<file path="src/rtl/mem_access_stage_pkg.sv">
// -----------------------------------------------------------------------------
// mem_access_stage_pkg
// Shared definitions for the MIPS MEM stage:
//   - state_t       : access FSM encoding (IDLE / WAIT)
//   - memwb_t       : contents of the MEM/WB pipeline boundary
//   - MEMWB_BUBBLE  : the all-zero (invalid, no write-back) MEM/WB value
//   - *_DEFAULT     : default ack timeout and wait-counter width
// -----------------------------------------------------------------------------
package mem_access_stage_pkg;

  // Default number of cycles to wait for MemAck before abandoning an access.
  localparam int TIMEOUT_DEFAULT = 16;
  // Default wait-counter width; must be able to hold TIMEOUT.
  localparam int CNT_W_DEFAULT   = 5;

  typedef enum logic {
    IDLE = 1'b0,
    WAIT = 1'b1
  } state_t;

  typedef struct packed {
    logic        valid;
    logic        reg_write;
    logic        mem_to_reg;
    logic [31:0] read_data;
    logic [31:0] alu_result;
    logic [4:0]  write_reg;
  } memwb_t;

  // A bubble carries no write-back side effect.
  localparam memwb_t MEMWB_BUBBLE = '0;

endpackage : mem_access_stage_pkg

</file>
<file path="src/rtl/mem_access_stage_if.sv">
// -----------------------------------------------------------------------------
// mem_access_stage_if
// Request/acknowledge bus between the MEM stage and data memory.
//   MemReq   : request held high until ack or timeout (master -> slave)
//   MemWe    : 1 = store, 0 = load                       (master -> slave)
//   MemAddr  : word-aligned byte address                 (master -> slave)
//   MemWdata : store data                                (master -> slave)
//   MemRdata : load data, valid together with MemAck     (slave -> master)
//   MemAck   : one-cycle completion pulse                (slave -> master)
// -----------------------------------------------------------------------------
interface mem_access_stage_if;

  logic        MemReq;
  logic        MemWe;
  logic [31:0] MemAddr;
  logic [31:0] MemWdata;
  logic [31:0] MemRdata;
  logic        MemAck;

  modport master (
    output MemReq,
    output MemWe,
    output MemAddr,
    output MemWdata,
    input  MemRdata,
    input  MemAck
  );

  modport slave (
    input  MemReq,
    input  MemWe,
    input  MemAddr,
    input  MemWdata,
    output MemRdata,
    output MemAck
  );

endinterface : mem_access_stage_if

</file>
<file path="src/rtl/mem_access_stage_wait_timer.sv">
// -----------------------------------------------------------------------------
// mem_wait_timer
// Counts cycles spent waiting for a memory acknowledge.
//   clk      : clock
//   rst      : synchronous active-high reset (count -> 0)
//   load     : start a new wait; count becomes 1 (first WAIT cycle)
//   inc      : advance the count by one
//   at_limit : count has reached TIMEOUT
// load has priority over inc.
// -----------------------------------------------------------------------------
module mem_wait_timer #(
  parameter int TIMEOUT = 16,
  parameter int CNT_W   = 5
) (
  input  logic clk,
  input  logic rst,
  input  logic load,
  input  logic inc,
  output logic at_limit
);

  logic [CNT_W-1:0] count;

  // NOTE: sequential state is assigned with <= only, so every flop samples
  // the pre-edge value of every other flop regardless of statement order.
  always_ff @(posedge clk) begin
    if (rst) begin
      count <= '0;
    end else if (load) begin
      count <= CNT_W'(1);
    end else if (inc) begin
      count <= count + 1'b1;
    end
  end

  assign at_limit = (count == CNT_W'(TIMEOUT));

endmodule : mem_wait_timer

</file>
<file path="src/rtl/mem_access_stage.sv">
// -----------------------------------------------------------------------------
// mem_access_stage
// MEM stage of the 5-stage MIPS pipeline, fed by the EX/MEM register.
//   - Resolves the branch (PCSrc / BranchTarget, combinational).
//   - Performs loads/stores over a req/ack bus (mem), stalling upstream while
//     an access is outstanding, with a misalignment check and ack timeout.
//   - Registers results into the MEM/WB boundary.
// Ports:
//   Clk, Reset          : clock, synchronous active-high reset
//   *_in                : EX/MEM control and data (held by upstream on Stall)
//   PCSrc, BranchTarget : branch decision and target
//   Stall               : upstream must hold EX/MEM and PC this cycle
//   mem                 : data-memory request/ack bus (master side)
//   *_out               : MEM/WB register contents
//   MemErr              : one-cycle pulse on misaligned access or timeout
// -----------------------------------------------------------------------------
module mem_access_stage
  import mem_access_stage_pkg::*;
#(
  parameter int TIMEOUT = TIMEOUT_DEFAULT,
  parameter int CNT_W   = CNT_W_DEFAULT
) (
  input  logic                      Clk,
  input  logic                      Reset,
  // EX/MEM
  input  logic                      Valid_in,
  input  logic                      RegWrite_in,
  input  logic                      MemtoReg_in,
  input  logic                      Branch_in,
  input  logic                      MemRead_in,
  input  logic                      MemWrite_in,
  input  logic [31:0]               ALUAddResult_in,
  input  logic                      Zero_in,
  input  logic [31:0]               ALUResult_in,
  input  logic [31:0]               WriteData_in,
  input  logic [4:0]                WriteReg_in,
  // Branch resolution and hazard control
  output logic                      PCSrc,
  output logic [31:0]               BranchTarget,
  output logic                      Stall,
  // Data memory
  mem_access_stage_if.master        mem,
  // MEM/WB
  output logic                      Valid_out,
  output logic                      RegWrite_out,
  output logic                      MemtoReg_out,
  output logic [31:0]               ReadData_out,
  output logic [31:0]               ALUResult_out,
  output logic [4:0]                WriteReg_out,
  output logic                      MemErr
);

  state_t state;
  memwb_t memwb;

  logic   acc;         // instruction touches memory
  logic   mis;         // address not word aligned
  logic   start;       // legal access: enter WAIT
  logic   at_limit;
  logic   timer_load;
  logic   timer_inc;

  memwb_t idle_wb;     // MEM/WB value when no access is launched
  memwb_t ack_wb;      // MEM/WB value on acknowledge
  memwb_t timeout_wb;  // MEM/WB value on timeout

  assign acc   = Valid_in & (MemRead_in | MemWrite_in);
  assign mis   = (ALUResult_in[1:0] != 2'b00);
  assign start = acc & ~mis;

  // Branches only resolve in IDLE; while waiting, the EX/MEM slot is held
  // and will be resolved once the stage is free again.
  assign PCSrc        = Valid_in & Branch_in & Zero_in & (state == IDLE);
  assign BranchTarget = ALUAddResult_in;

  // In WAIT the stall drops on the cycle the access ends (ack or timeout),
  // so upstream advances on the same edge that loads MEM/WB.
  always_comb begin
    // NOTE: every combinational output gets a default first, so no path
    // through the case leaves it unassigned and no latch is inferred.
    Stall = 1'b0;
    case (state)
      IDLE: Stall = start;
      WAIT: Stall = ~mem.MemAck & ~at_limit;
      default: Stall = 1'b0;
    endcase
  end

  assign timer_load = (state == IDLE) & start;
  assign timer_inc  = (state == WAIT) & ~mem.MemAck & ~at_limit;

  mem_wait_timer #(
    .TIMEOUT (TIMEOUT),
    .CNT_W   (CNT_W)
  ) u_wait_timer (
    .clk      (Clk),
    .rst      (Reset),
    .load     (timer_load),
    .inc      (timer_inc),
    .at_limit (at_limit)
  );

  // Next MEM/WB candidates. The EX/MEM inputs are still the held access
  // instruction while in WAIT, so they can be used directly at completion.
  always_comb begin
    idle_wb            = MEMWB_BUBBLE;
    idle_wb.valid      = Valid_in;
    idle_wb.reg_write  = RegWrite_in & ~(acc & mis);
    idle_wb.mem_to_reg = MemtoReg_in;
    idle_wb.read_data  = '0;
    idle_wb.alu_result = ALUResult_in;
    idle_wb.write_reg  = WriteReg_in;

    ack_wb             = idle_wb;
    ack_wb.valid       = 1'b1;
    ack_wb.reg_write   = RegWrite_in;
    // Stores (including read+write, which is treated as a store) return 0.
    ack_wb.read_data   = mem.MemWe ? 32'h0 : mem.MemRdata;

    timeout_wb           = idle_wb;
    timeout_wb.valid     = 1'b1;
    timeout_wb.reg_write = 1'b0;
  end

  always_ff @(posedge Clk) begin
    if (Reset) begin
      state        <= IDLE;
      mem.MemReq   <= 1'b0;
      mem.MemWe    <= 1'b0;
      mem.MemAddr  <= '0;
      mem.MemWdata <= '0;
      memwb        <= MEMWB_BUBBLE;
      MemErr       <= 1'b0;
    end else begin
      MemErr <= 1'b0;
      case (state)
        IDLE: begin
          if (start) begin
            state        <= WAIT;
            mem.MemReq   <= 1'b1;
            mem.MemWe    <= MemWrite_in;
            mem.MemAddr  <= ALUResult_in;
            mem.MemWdata <= WriteData_in;
            memwb        <= MEMWB_BUBBLE;
          end else begin
            memwb  <= idle_wb;
            MemErr <= acc & mis;
          end
        end
        WAIT: begin
          // Ack wins over a simultaneous timeout.
          if (mem.MemAck) begin
            state      <= IDLE;
            mem.MemReq <= 1'b0;
            memwb      <= ack_wb;
          end else if (at_limit) begin
            state      <= IDLE;
            mem.MemReq <= 1'b0;
            memwb      <= timeout_wb;
            MemErr     <= 1'b1;
          end
        end
        default: state <= IDLE;
      endcase
    end
  end

  assign Valid_out     = memwb.valid;
  assign RegWrite_out  = memwb.reg_write;
  assign MemtoReg_out  = memwb.mem_to_reg;
  assign ReadData_out  = memwb.read_data;
  assign ALUResult_out = memwb.alu_result;
  assign WriteReg_out  = memwb.write_reg;

endmodule : mem_access_stage

</file>
<file path="src/flat_wrapper.sv">
// flat-port wrapper written by rule: the top's interface ports become plain ports
module mem_access_stage_flat import mem_access_stage_pkg::*;
#(
  parameter int TIMEOUT = TIMEOUT_DEFAULT,
  parameter int CNT_W   = CNT_W_DEFAULT
)
  (Clk, Reset, Valid_in, RegWrite_in, MemtoReg_in, Branch_in, MemRead_in, MemWrite_in, ALUAddResult_in, Zero_in, ALUResult_in, WriteData_in, WriteReg_in, PCSrc, BranchTarget, Stall, Valid_out, RegWrite_out, MemtoReg_out, ReadData_out, ALUResult_out, WriteReg_out, MemErr, mem_MemReq, mem_MemWe, mem_MemAddr, mem_MemWdata, mem_MemRdata, mem_MemAck);
  mem_access_stage_if mem_i ();
  input  logic Clk;
  input  logic Reset;
  input  logic Valid_in;
  input  logic RegWrite_in;
  input  logic MemtoReg_in;
  input  logic Branch_in;
  input  logic MemRead_in;
  input  logic MemWrite_in;
  input  logic [31:0] ALUAddResult_in;
  input  logic Zero_in;
  input  logic [31:0] ALUResult_in;
  input  logic [31:0] WriteData_in;
  input  logic [4:0] WriteReg_in;
  output logic PCSrc;
  output logic [31:0] BranchTarget;
  output logic Stall;
  output logic Valid_out;
  output logic RegWrite_out;
  output logic MemtoReg_out;
  output logic [31:0] ReadData_out;
  output logic [31:0] ALUResult_out;
  output logic [4:0] WriteReg_out;
  output logic MemErr;
  output wire logic [$bits(mem_i.MemReq)-1:0] mem_MemReq;
  output wire logic [$bits(mem_i.MemWe)-1:0] mem_MemWe;
  output wire logic [$bits(mem_i.MemAddr)-1:0] mem_MemAddr;
  output wire logic [$bits(mem_i.MemWdata)-1:0] mem_MemWdata;
  input wire logic [$bits(mem_i.MemRdata)-1:0] mem_MemRdata;
  input wire logic [$bits(mem_i.MemAck)-1:0] mem_MemAck;
  assign mem_MemReq = mem_i.MemReq;
  assign mem_MemWe = mem_i.MemWe;
  assign mem_MemAddr = mem_i.MemAddr;
  assign mem_MemWdata = mem_i.MemWdata;
  assign mem_i.MemRdata = mem_MemRdata;
  assign mem_i.MemAck = mem_MemAck;
  mem_access_stage #(.TIMEOUT(TIMEOUT), .CNT_W(CNT_W)) u_core (.Clk(Clk), .Reset(Reset), .Valid_in(Valid_in), .RegWrite_in(RegWrite_in), .MemtoReg_in(MemtoReg_in), .Branch_in(Branch_in), .MemRead_in(MemRead_in), .MemWrite_in(MemWrite_in), .ALUAddResult_in(ALUAddResult_in), .Zero_in(Zero_in), .ALUResult_in(ALUResult_in), .WriteData_in(WriteData_in), .WriteReg_in(WriteReg_in), .PCSrc(PCSrc), .BranchTarget(BranchTarget), .Stall(Stall), .mem(mem_i), .Valid_out(Valid_out), .RegWrite_out(RegWrite_out), .MemtoReg_out(MemtoReg_out), .ReadData_out(ReadData_out), .ALUResult_out(ALUResult_out), .WriteReg_out(WriteReg_out), .MemErr(MemErr));
endmodule
</file>
<file path="config.mk">
export PLATFORM = ihp-sg13g2
export DESIGN_NAME = mem_access_stage_flat
export DESIGN_NICKNAME = d
export VERILOG_FILES = /design/src/rtl/mem_access_stage_pkg.sv /design/src/rtl/mem_access_stage_if.sv /design/src/rtl/mem_access_stage_wait_timer.sv /design/src/rtl/mem_access_stage.sv /design/src/flat_wrapper.sv
export SDC_FILE = /design/constraint.sdc
export NUM_CORES = 1
export LEC_CHECK = 0
export ABC_AREA = 1
export BUFFER_PORTS_ARGS = -buffer_cell sg13g2_buf_4
export CORE_ASPECT_RATIO = 1.1
export CORE_MARGIN = 25
export CORE_UTILIZATION = 54
export CTS_BUF_LIST = sg13g2_buf_8
export CTS_CLUSTER_DIAMETER = 40
export DETAILED_ROUTE_END_ITERATION = 8
export HOLD_SLACK_MARGIN = 0.15
export PLACE_DENSITY = 0.89
export SLEW_MARGIN = 20
export SYNTH_ARGS = -nofsm -noshare
export SYNTH_HDL_FRONTEND = slang
export SYNTH_HIERARCHICAL = 1
export SYNTH_SLANG_ARGS = --single-unit
</file>
<file path="constraint.sdc">
create_clock -name Clk -period 3.29 [get_ports Clk]
set_clock_uncertainty 0.05 [all_clocks]
set_input_delay 0.1645 -clock Clk [delete_from_list [all_inputs] [get_ports Clk]]
set_output_delay 0.1645 -clock Clk [all_outputs]
set_load 0.02 [all_outputs]
</file>
==> flow_summary.ini, run 1 <==
[status]
outcome = finished with violations
violations = max-fanout violations

[synthesis]
syn_area_mm2 = 0.0125
syn_avg_cell_area_um2 = 19.2
postSynthCellCount = 651
synth_area_leader_cell = dfrbpq_1
synth_comb_area_leader = simple AND/OR/NAND/NOR gates
synth_xor_area_share_pct = 0.116
synth_compound_area_share_pct = 6.40
yosysWarnings = 5
yosysUniqueCellTypes = 27
yosys-top-cells-area = dfrbpq_1 (57%), nor2_2 (8.9%), nor3_2 (6.7%), nor2_1 (3.7%), a21oi_1 (3.3%)
synthSimpleGateAreaFrac_pct = 27.0
ys_ff_latch = 145
synth_top_area_share_pct = 56.8
synth_mux_area_share_pct = 0
yosysSeqAreaShare_pct = 56.8

[placement]
gp_congestion = 0.579
port_buffers = 251
place_inst = 1032
dp_hpwl_um = 25200

[timing]
rsz0062_at_grt = no
drv_fanout = 1
finalSetupTns_ns = 0
fmax_mhz = 460
hold_viol_final = 0
drv_slew = 0
worst_pin_slew_ns = 0.338
min_period_over_period_pct = 66.1
slew_headroom_pct = 86.5
setup_violations = 0
min_period_ns = 2.17

[power_and_ir_drop]
power_switching_w = 0.000850
p_per_area_mw_per_mm2 = 236
p_comb_share_pct = 10.0
p_int_w = 0.00381
clkPwrFrac_pct = 36.4
switching_share_pct = 18.2
sequentialPowerShare_pct = 53.6
peakVddDrop_v = 0.00258
leakage_nw = 393

[worst_setup_path]
critPathMaxFanout = 8
arrival_ns = 2.27
critPathLaunchType = input port
path_cells = dlygate4sd3_1, buf_4, nor2_2, nor2_2, nand2_2, buf_1, buf_1, buf_1, buf_1, buf_1, nor2_2, nor3_2
path_common_cell = buf_1
crit_type = in2reg
cp_slowest_stage_delay_ns = 0.38
crit_path_end_kind = flop
cp_data_required_time_ns = 3.39
cpMaxStageDelayCell = dlygate4sd3_1

[drt]
wl_metal4_um = 2540
remaining_drc_errors = 0
dr_wl_metal3_um = 15300
num_vias = 6775
highest_layer = Metal5
antenna_left = 0
wire_per_inst_um = 31.8
drt_iter0_drc = 467
firstDrtPassIters = 5
via_per_inst = 5.58
drt-metal2-wl_um = 20800
wirelength_um = 38600

[clock_network]
cts_setup_buffers = 0
cts_buffers = 49
clkLatencyLatePin_ns = 0.30
cts_tree = done
cts_max_level = 5
ctsHoldBuffers = 118
cts_resized = 0
cts_sinks = 145
clock_path_buffers = 3
clk_pin_slew_ns = 0.03
cts_root_buffer = buf_8

[final_layout]
final_nets = 1344
area_growth_pct = 57.7
diodes = 0
final_util_pct = 88.1
layout-drive-gt1-share_pct = 38.1
instances_no_fill = 1214

[grt]
grt_pass1_vias = 7045
grt_pass1_wl_um = 56500
antenna_found_initial = 0
overflow = 0
groute.usage.overall_pct = 12.3
grt_max_degree = 17

[floorplanning]
fp-row-count = 41
initial_utilization_pct = 55.9
die_area_mm2 = 0.0409
fp.dieW_um = 195
io_pins = 316
tapCellCount = 0
die_h_um = 210
coreArea_mm2 = 0.0224

[worst_hold_path]
holdCritPathClass = in2reg

[flow_run]
drv_cap = 0
[final cells by class]
cell class                 instances  area, um2
clock buffer                      49       1160
multi-input combinational        412       4190
clock inverter                    15       81.6
timing repair buffer             437       6060
inverter                          11       90.7
sequential                       145       7100
fill                             642       2650
tie                              145       1050
[cells in the mapped netlist]
| cell type | number |
|---|---|
| nand2_2 | 4 |
| nor2_1 | 64 |
| nand2b_1 | 2 |
| xnor2_1 | 1 |
| nor2b_2 | 2 |
| nand2_1 | 45 |
| nor4_1 | 2 |
| buf_2 | 10 |
| inv_4 | 1 |
| nor3_2 | 51 |
| buf_4 | 4 |
| o21ai_1 | 5 |
| buf_16 | 7 |
| nor2b_1 | 2 |
| tiehi | 2 |
| buf_8 | 13 |
| inv_8 | 2 |
| nand3_1 | 38 |
| nor2_2 | 102 |
| and3_1 | 2 |
| buf_1 | 47 |
| a22oi_1 | 32 |
| nor3_1 | 14 |
| nand2b_2 | 1 |
| a21oi_1 | 45 |
| inv_1 | 8 |
| dfrbpq_1 | 145 |
[layout by cell type (no fill, tap or decap), drive strengths merged]
| cell type | n |
|---|---|
| buf | 368 |
| nor2 | 166 |
| dfrbpq | 145 |
| tiehi | 145 |
| dlygate4sd3 | 118 |
| nor3 | 65 |
| nand2 | 49 |
| a21oi | 45 |
| nand3 | 38 |
| a22oi | 32 |
| inv | 26 |
| o21ai | 5 |
| nor2b | 4 |
| nand2b | 3 |
| and3 | 2 |
| nor4 | 2 |
| xnor2 | 1 |
[critical path: cells and delay by family]
kind / cells / cell delay [ns]
AND/OR/NAND/NOR: 5 / 0.52
buffers and inverters: 7 / 1.58
[per-layer routing]
layer / global-route usage (%) / up-vias
Metal1: - / 3225
Metal2: 33.0 / 3231
Metal3: 17.0 / 317
Metal4: 1.25 / 2
Metal5: 0 / -
[stage by stage]
stage	hold slack, ns	total power [W]	area (um2)	setup WS (ns)
6_report	0.214	0.00466	19700	1.12
5_1_grt	0.210	0.00479	19700	1.02
4_1_cts	0.167	0.00463	19700	1.30
3_5_place_dp	0.231	0.00287	16600	1.40
3_3_place_gp	0.227	0.00286	16600	1.45
2_1_floorplan	0.167	0.00270	13500	2.15
[flip-flops by register name, summed over array words and instances, names as in the netlist, 5 cells and up]
register and flops:
u_core/mem.MemAddr 32, u_core/WriteReg_out 5, u_core/mem.MemWdata 32, u_core/ReadData_out 32
u_core/u_wait_timer/count 5, u_core/ALUResult_out 32
[final timing paths]
kind | slack [ns] | startpoint | endpoint | cells past startpoint
setup / recovery | 1.12 | MemWrite_in | u_core/mem.MemWdata[13] | 12
hold / removal | 0.21 | MemRead_in | u_core/MemErr | 5
setup reg to reg | 1.23 | u_core/state | u_core/mem.MemWdata[13] | 11
hold reg to reg | 0.24 | u_core/mem.MemAddr[0] | u_core/mem.MemAddr[0] | 1
[power groups by stage]
stage | Sequential [W] | Clock (W) | Combinational (W)
global route | 0.00250 | 0.00179 | 0.000493
finish | 0.00250 | 0.00170 | 0.000464
CTS | 0.00250 | 0.00169 | 0.000445
floorplan | 0.00255 | 0 | 0.000158
global placement | 0.00251 | 0 | 0.000347
detailed placement | 0.00252 | 0 | 0.000353
[cells by family (layout without fill, tap and decap cells)]
family	count (synthesis)	in the layout
xor+xnor	1	1
compound gates	82	82
simple gates	329	329
buf+inv	92	512
other cells	2	145
flops	145	145
No activity file was read; power rests on OpenSTA's default activity.
==> run 2, diff against run 1 <==
--- a/config.mk
+++ b/config.mk
@@ -5,16 +5,16 @@
 export SDC_FILE = /design/constraint.sdc
 export NUM_CORES = 1
 export LEC_CHECK = 0
-export ABC_AREA = 1
+export ABC_AREA = 0
 export BUFFER_PORTS_ARGS = -buffer_cell sg13g2_buf_4
 export CORE_ASPECT_RATIO = 1.1
 export CORE_MARGIN = 25
-export CORE_UTILIZATION = 54
+export CORE_UTILIZATION = 45
 export CTS_BUF_LIST = sg13g2_buf_8
 export CTS_CLUSTER_DIAMETER = 40
 export DETAILED_ROUTE_END_ITERATION = 8
 export HOLD_SLACK_MARGIN = 0.15
-export PLACE_DENSITY = 0.89
+export PLACE_DENSITY = 0.79
 export SLEW_MARGIN = 20
 export SYNTH_ARGS = -nofsm -noshare
 export SYNTH_HDL_FRONTEND = slang
==> constraint.sdc (replaced) <==
create_clock -name Clk -period 1.9 [get_ports Clk]
set_clock_uncertainty 0.05 [all_clocks]
set_input_delay 0.095 -clock Clk [delete_from_list [all_inputs] [get_ports Clk]]
set_output_delay 0.095 -clock Clk [all_outputs]
set_load 0.02 [all_outputs]
==> flow_summary.ini, run 2 <==
[status]
outcome = finished with violations
violations = max-fanout violations

[timing]
setup_slack_ns = 0.0723
finalSetupTns_ns = 0
worst_pin_slew_ns = 0.347
hold_viol_final = 0
rsz0062_at_grt = no
fmax_mhz = 547
slew_headroom_pct = 86.2
min_period_over_period_pct = 96.2
setup_violations = 0
min_period_ns = 1.83
drv_slew = 0
drv_fanout = 1

[synthesis]
synth.top_cells.by_count = dfrbpq_1 (145), nand2_1 (122), a21oi_1 (57)
synthFlopType = dfrbpq_1
synth_top_area_share_pct = 58.0
synthSimpleGateAreaFrac_pct = 18.4
synth_xor_area_share_pct = 0.356
yosys-top-cells-area = dfrbpq_1 (58%), nand2_1 (7.2%), a21oi_2 (5.9%), nand2_2 (4.4%), a21oi_1 (4.2%)
yosysSeqAreaShare_pct = 58.0
synth_most_common_cell = dfrbpq_1
yosysUniqueCellTypes = 31
postSynthCellCount = 647
synth_mux_area_share_pct = 0
synth_comb_area_leader = simple AND/OR/NAND/NOR gates
ys_ff_latch = 145
synth_area_leader_cell = dfrbpq_1
syn_area_mm2 = 0.0122
yosysWarnings = 5
syn_avg_cell_area_um2 = 18.9
synth_compound_area_share_pct = 13.3

[worst_setup_path]
cp_data_required_time_ns = 2.03
crit_path_end_kind = flop
critPathMaxFanout = 8
critPathLaunchType = input port
crit_type = in2reg
crit_family = buffers and inverters
arrival_ns = 1.96
cp_slowest_stage_delay_ns = 0.42
path_buf_inv = 6
path_cells = dlygate4sd3_1, buf_4, nand2b_2, or4_2, inv_8, buf_1, buf_4, nand2_1, a21oi_1, dlygate4sd3_1
cpMaxStageDelayCell = dlygate4sd3_1

[power_and_ir_drop]
peakVddDrop_v = 0.00621
leakage_nw = 616
p_per_area_mw_per_mm2 = 394

[final_layout]
instances_no_fill = 1265
area_growth_pct = 65.3
final_nets = 1395
final_common_cell = buf_4
layout-drive-gt1-share_pct = 32.6
layout_common_cells = buf_4 (252), dlygate4sd3_1 (160), dfrbpq_1 (145), tiehi (145), nand2_1 (122)
fill_cells = 1031
diodes = 0

[drt]
wire_per_inst_um = 30.7
num_vias = 6694
antenna_left = 0
remaining_drc_errors = 0
wirelength_um = 38900
via_per_inst = 5.29
drt_iter0_drc = 479
firstDrtPassIters = 4

[clock_network]
cts_max_level = 5
cts_root_buffer = buf_8
cts_sinks = 145
cts_tree = done
clk_pin_slew_ns = 0.03
cts_buffers = 49
clock_path_buffers = 3
clkLatencyLatePin_ns = 0.30

[floorplanning]
die_area_mm2 = 0.0462
tapCellCount = 0
coreArea_mm2 = 0.0266
fp.dieW_um = 207
io_pins = 316
die_h_um = 223
initial_utilization_pct = 46.0
fp-row-count = 45

[worst_hold_path]
holdCritPathClass = reg2reg

[grt]
antenna_found_initial = 0
overflow = 0
grt_pass1_vias = 6851
groute.usage.overall_pct = 11.1
grt_max_degree = 17
grt_pass1_wl_um = 55700

[flow_run]
drv_cap = 0

[placement]
pre_cts_slack_ns = 0.356
dp_hpwl_um = 25800
gp_congestion = 0.577
port_buffers = 251
place_inst = 1037
[run 2: cell count changes after synthesis, sizes merged, moves of 2 or more]
cell   previous run  this run
inv              11         5
nor2b             4         2
and2              0         3
a21oi            45       107
xor2              0         2
and3              2         0
nand2            49       172
nor2            166        40
nor3             65         1
or2               0         3
[run 2: worst paths after layout]
path         depth (start not counted)             startpoint                      end  slack (ns)
min                                  1  u_core/mem.MemAddr[0]    u_core/mem.MemAddr[0]        0.23
max reg2reg                          8           u_core/state  u_core/mem.MemWdata[23]        0.09
max                                 10               Valid_in  u_core/mem.MemWdata[23]        0.07
min reg2reg                          1  u_core/mem.MemAddr[0]    u_core/mem.MemAddr[0]        0.23
[run 2: through the flow]
| stage | hold slack (ns) | cell area, um2 | utilization [%] | power [W] |
|---|---|---|---|---|
| 2_1_floorplan | 0.101 | 13300 | - | 0.00459 |
| 3_3_place_gp | 0.140 | 16300 | 61.4 | 0.00483 |
| 3_5_place_dp | 0.140 | 16300 | 61.4 | 0.00484 |
| 4_1_cts | 0.228 | 20200 | 75.9 | 0.00796 |
| 5_1_grt | 0.243 | 20200 | 76.0 | 0.00820 |
| 6_report | 0.229 | 20200 | 76.0 | 0.00798 |
[run 2: power breakdown]
| group | internal [W] | switching, W |
|---|---|---|
| clock | 0.00191 | 0.00101 |
| sequential | 0.00425 | 0.0000364 |
| combinational | 0.000419 | 0.000357 |
| total | 0.00657 | 0.00141 |
[run 2: area by class of cell]
type	count	area, um2	area share [%]
Clock buffer	49	1160	5.71
Clock inverter	15	81.6	0.403
Inverter	5	52.6	0.260
Multi-Input combinational cell	413	3930	19.4
Sequential cell	145	7100	35.1
Tie cell	145	1050	5.20
Timing Repair Buffer	493	6870	33.9
[run 2: what timing repair did]
item	in CTS	in global routing
hold buffers	160	0
setup buffers	0	4
gates resized for setup	0	5
endpoints found under the setup margin	0	13
endpoints found under the hold margin	171	0
[run 2: cell families (layout without fill, tap and decap cells)]
kind of cell	after synthesis	count (layout)
xor gates and xnor gates	3	3
DFF	145	145
and+or+nand+nor	267	267
AOI/OAI and AO/OA	143	143
other	2	145
buffers and inverters	87	562
[run 2: metal layers]
layer / track usage [%] / vias up / part of all wire, % / routed length (um)
Metal5: 0 / - / 0.057 / 22
Metal4: 0.262 / 3 / 3.1 / 1220
Metal3: 15.0 / 181 / 39 / 15200
Metal2: 30.8 / 3188 / 58 / 22500
Metal1: - / 3322 / - / -
==> run 3, diff against run 2 <==
--- a/config.mk
+++ b/config.mk
@@ -6,7 +6,7 @@
 export NUM_CORES = 1
 export LEC_CHECK = 0
 export ABC_AREA = 0
-export BUFFER_PORTS_ARGS = -buffer_cell sg13g2_buf_4
+export BUFFER_PORTS_ARGS = -buffer_cell sg13g2_buf_2
 export CORE_ASPECT_RATIO = 1.1
 export CORE_MARGIN = 25
 export CORE_UTILIZATION = 45
==> flow_summary.ini, run 3 (synthesis results as in run 2) <==
[status]
outcome = finished with violations
violations = max-fanout violations

[worst_setup_path]
cp_data_required_time_ns = 2.03
crit_type = reg2reg
critPathLaunchType = flop
critPathMaxFanout = 8
crit_path_end_kind = flop
arrival_ns = 1.94

[clock_network]
cts_sinks = 145
cts_max_level = 5
cts_buffers = 49
cts_root_buffer = buf_8
clk_pin_slew_ns = 0.02
clkLatencyLatePin_ns = 0.30
cts_tree = done
clock_path_buffers = 3

[power_and_ir_drop]
p_per_area_mw_per_mm2 = 416
leakage_nw = 659
peakVddDrop_v = 0.00835

[floorplanning]
die_area_mm2 = 0.0462
initial_utilization_pct = 46.0
io_pins = 316
die_h_um = 223
coreArea_mm2 = 0.0266
fp.dieW_um = 207
fp-row-count = 45
tapCellCount = 0

[drt]
num_vias = 6491
wirelength_um = 37100
via_per_inst = 5.16
remaining_drc_errors = 0
drt_iter0_drc = 370
firstDrtPassIters = 4
wire_per_inst_um = 29.5
antenna_left = 0

[timing]
min_period_over_period_pct = 95.2
hold_viol_final = 0
slew_headroom_pct = 87.2
setup_violations = 0
rsz0062_at_grt = no
drv_slew = 0
min_period_ns = 1.81
drv_fanout = 1
worst_pin_slew_ns = 0.320
worst_hold_slack_ns = 0.219
finalSetupTns_ns = 0
fmax_mhz = 553

[worst_hold_path]
holdCritPathClass = reg2reg

[final_layout]
diodes = 0
layout_common_cells = buf_2 (265), dlygate4sd3_1 (159), dfrbpq_1 (145), tiehi (145), nand2_1 (122)
final_cell_area_mm2 = 0.0188
layout-drive-gt1-share_pct = 33.5
area_growth_pct = 53.8
final_common_cell = buf_2
final_nets = 1389

[grt]
grt_pass1_vias = 6781
overflow = 0
groute.usage.overall_pct = 10.5
grt_max_degree = 17
grt_pass1_wl_um = 53100
antenna_found_initial = 0

[placement]
port_buffers = 251
dpl_cell_area_mm2 = 0.0150
dp_hpwl_um = 25300
gp_congestion = 0.580

[flow_run]
drv_cap = 0
[run 3: changes by cell type in the layout (fill, tap and decap cells not counted), sizes merged]
| cell | change |
|---|---|
| buf | -5 |
| dlygate4sd3 | -1 |
[run 3: worst paths after layout]
path / start / to / slack, ns / cells after the start
max: u_core/state / u_core/mem.MemWdata[1] / 0.09 / 9
min: u_core/mem.MemAddr[0] / u_core/mem.MemAddr[0] / 0.22 / 1
max reg2reg: u_core/state / u_core/mem.MemWdata[1] / 0.09 / 9
min reg2reg: u_core/mem.MemAddr[0] / u_core/mem.MemAddr[0] / 0.22 / 1
[run 3: routing by layer]
| metal | wire, um | vias up | part of all wire [%] | track usage, % |
|---|---|---|---|---|
| Metal5 | 0 | - | 0 | 0 |
| Metal4 | 1750 | 0 | 4.7 | 0.940 |
| Metal3 | 14600 | 175 | 39 | 14.3 |
| Metal2 | 20800 | 2988 | 56 | 28.5 |
| Metal1 | - | 3328 | - | - |
[run 3: layout make-up]
type / instances / area, um2
fillers: 1163 / 7780
repair buffers: 487 / 5460
flip-flops and latches: 145 / 7100
tie cells: 145 / 1050
clock inverters: 15 / 81.6
multi-input cells: 413 / 3930
clock buffers: 49 / 1160
inverters: 5 / 52.6
[run 3: stage by stage]
step,utilization (%),instances,setup WS [ns],total power [W]
2_1_floorplan,-,790,0.717,0.00459
3_3_place_gp,56.2,1034,0.425,0.00474
3_5_place_dp,56.2,1034,0.363,0.00475
4_1_cts,70.6,1257,0.0152,0.00785
5_1_grt,70.8,1259,0.00268,0.00806
6_report,70.8,1259,0.0913,0.00784
[run 3: where the power goes]
part | internal (W) | switching (W)
clock | 0.00191 | 0.000979
combinational | 0.000332 | 0.000342
sequential | 0.00425 | 0.0000330
total | 0.00649 | 0.00135
[run 3: repair_timing]
item | in CTS | in global routing
resized for setup | 0 | 6
hold endpoints to repair | 169 | 0
endpoints found under the setup margin | 0 | 7
setup buffers | 0 | 2
hold buffers | 159 | 0
[run 3: worst max-delay path, stage by stage, from the launching register on]
cell and delay (ns):
dfrbpq_1 0.20, nand2b_2 0.13, or4_2 0.30, buf_4 0.11
buf_1 0.12, buf_1 0.15, buf_2 0.13, nand2_1 0.06
a21oi_2 0.05, dlygate4sd3_1 0.38
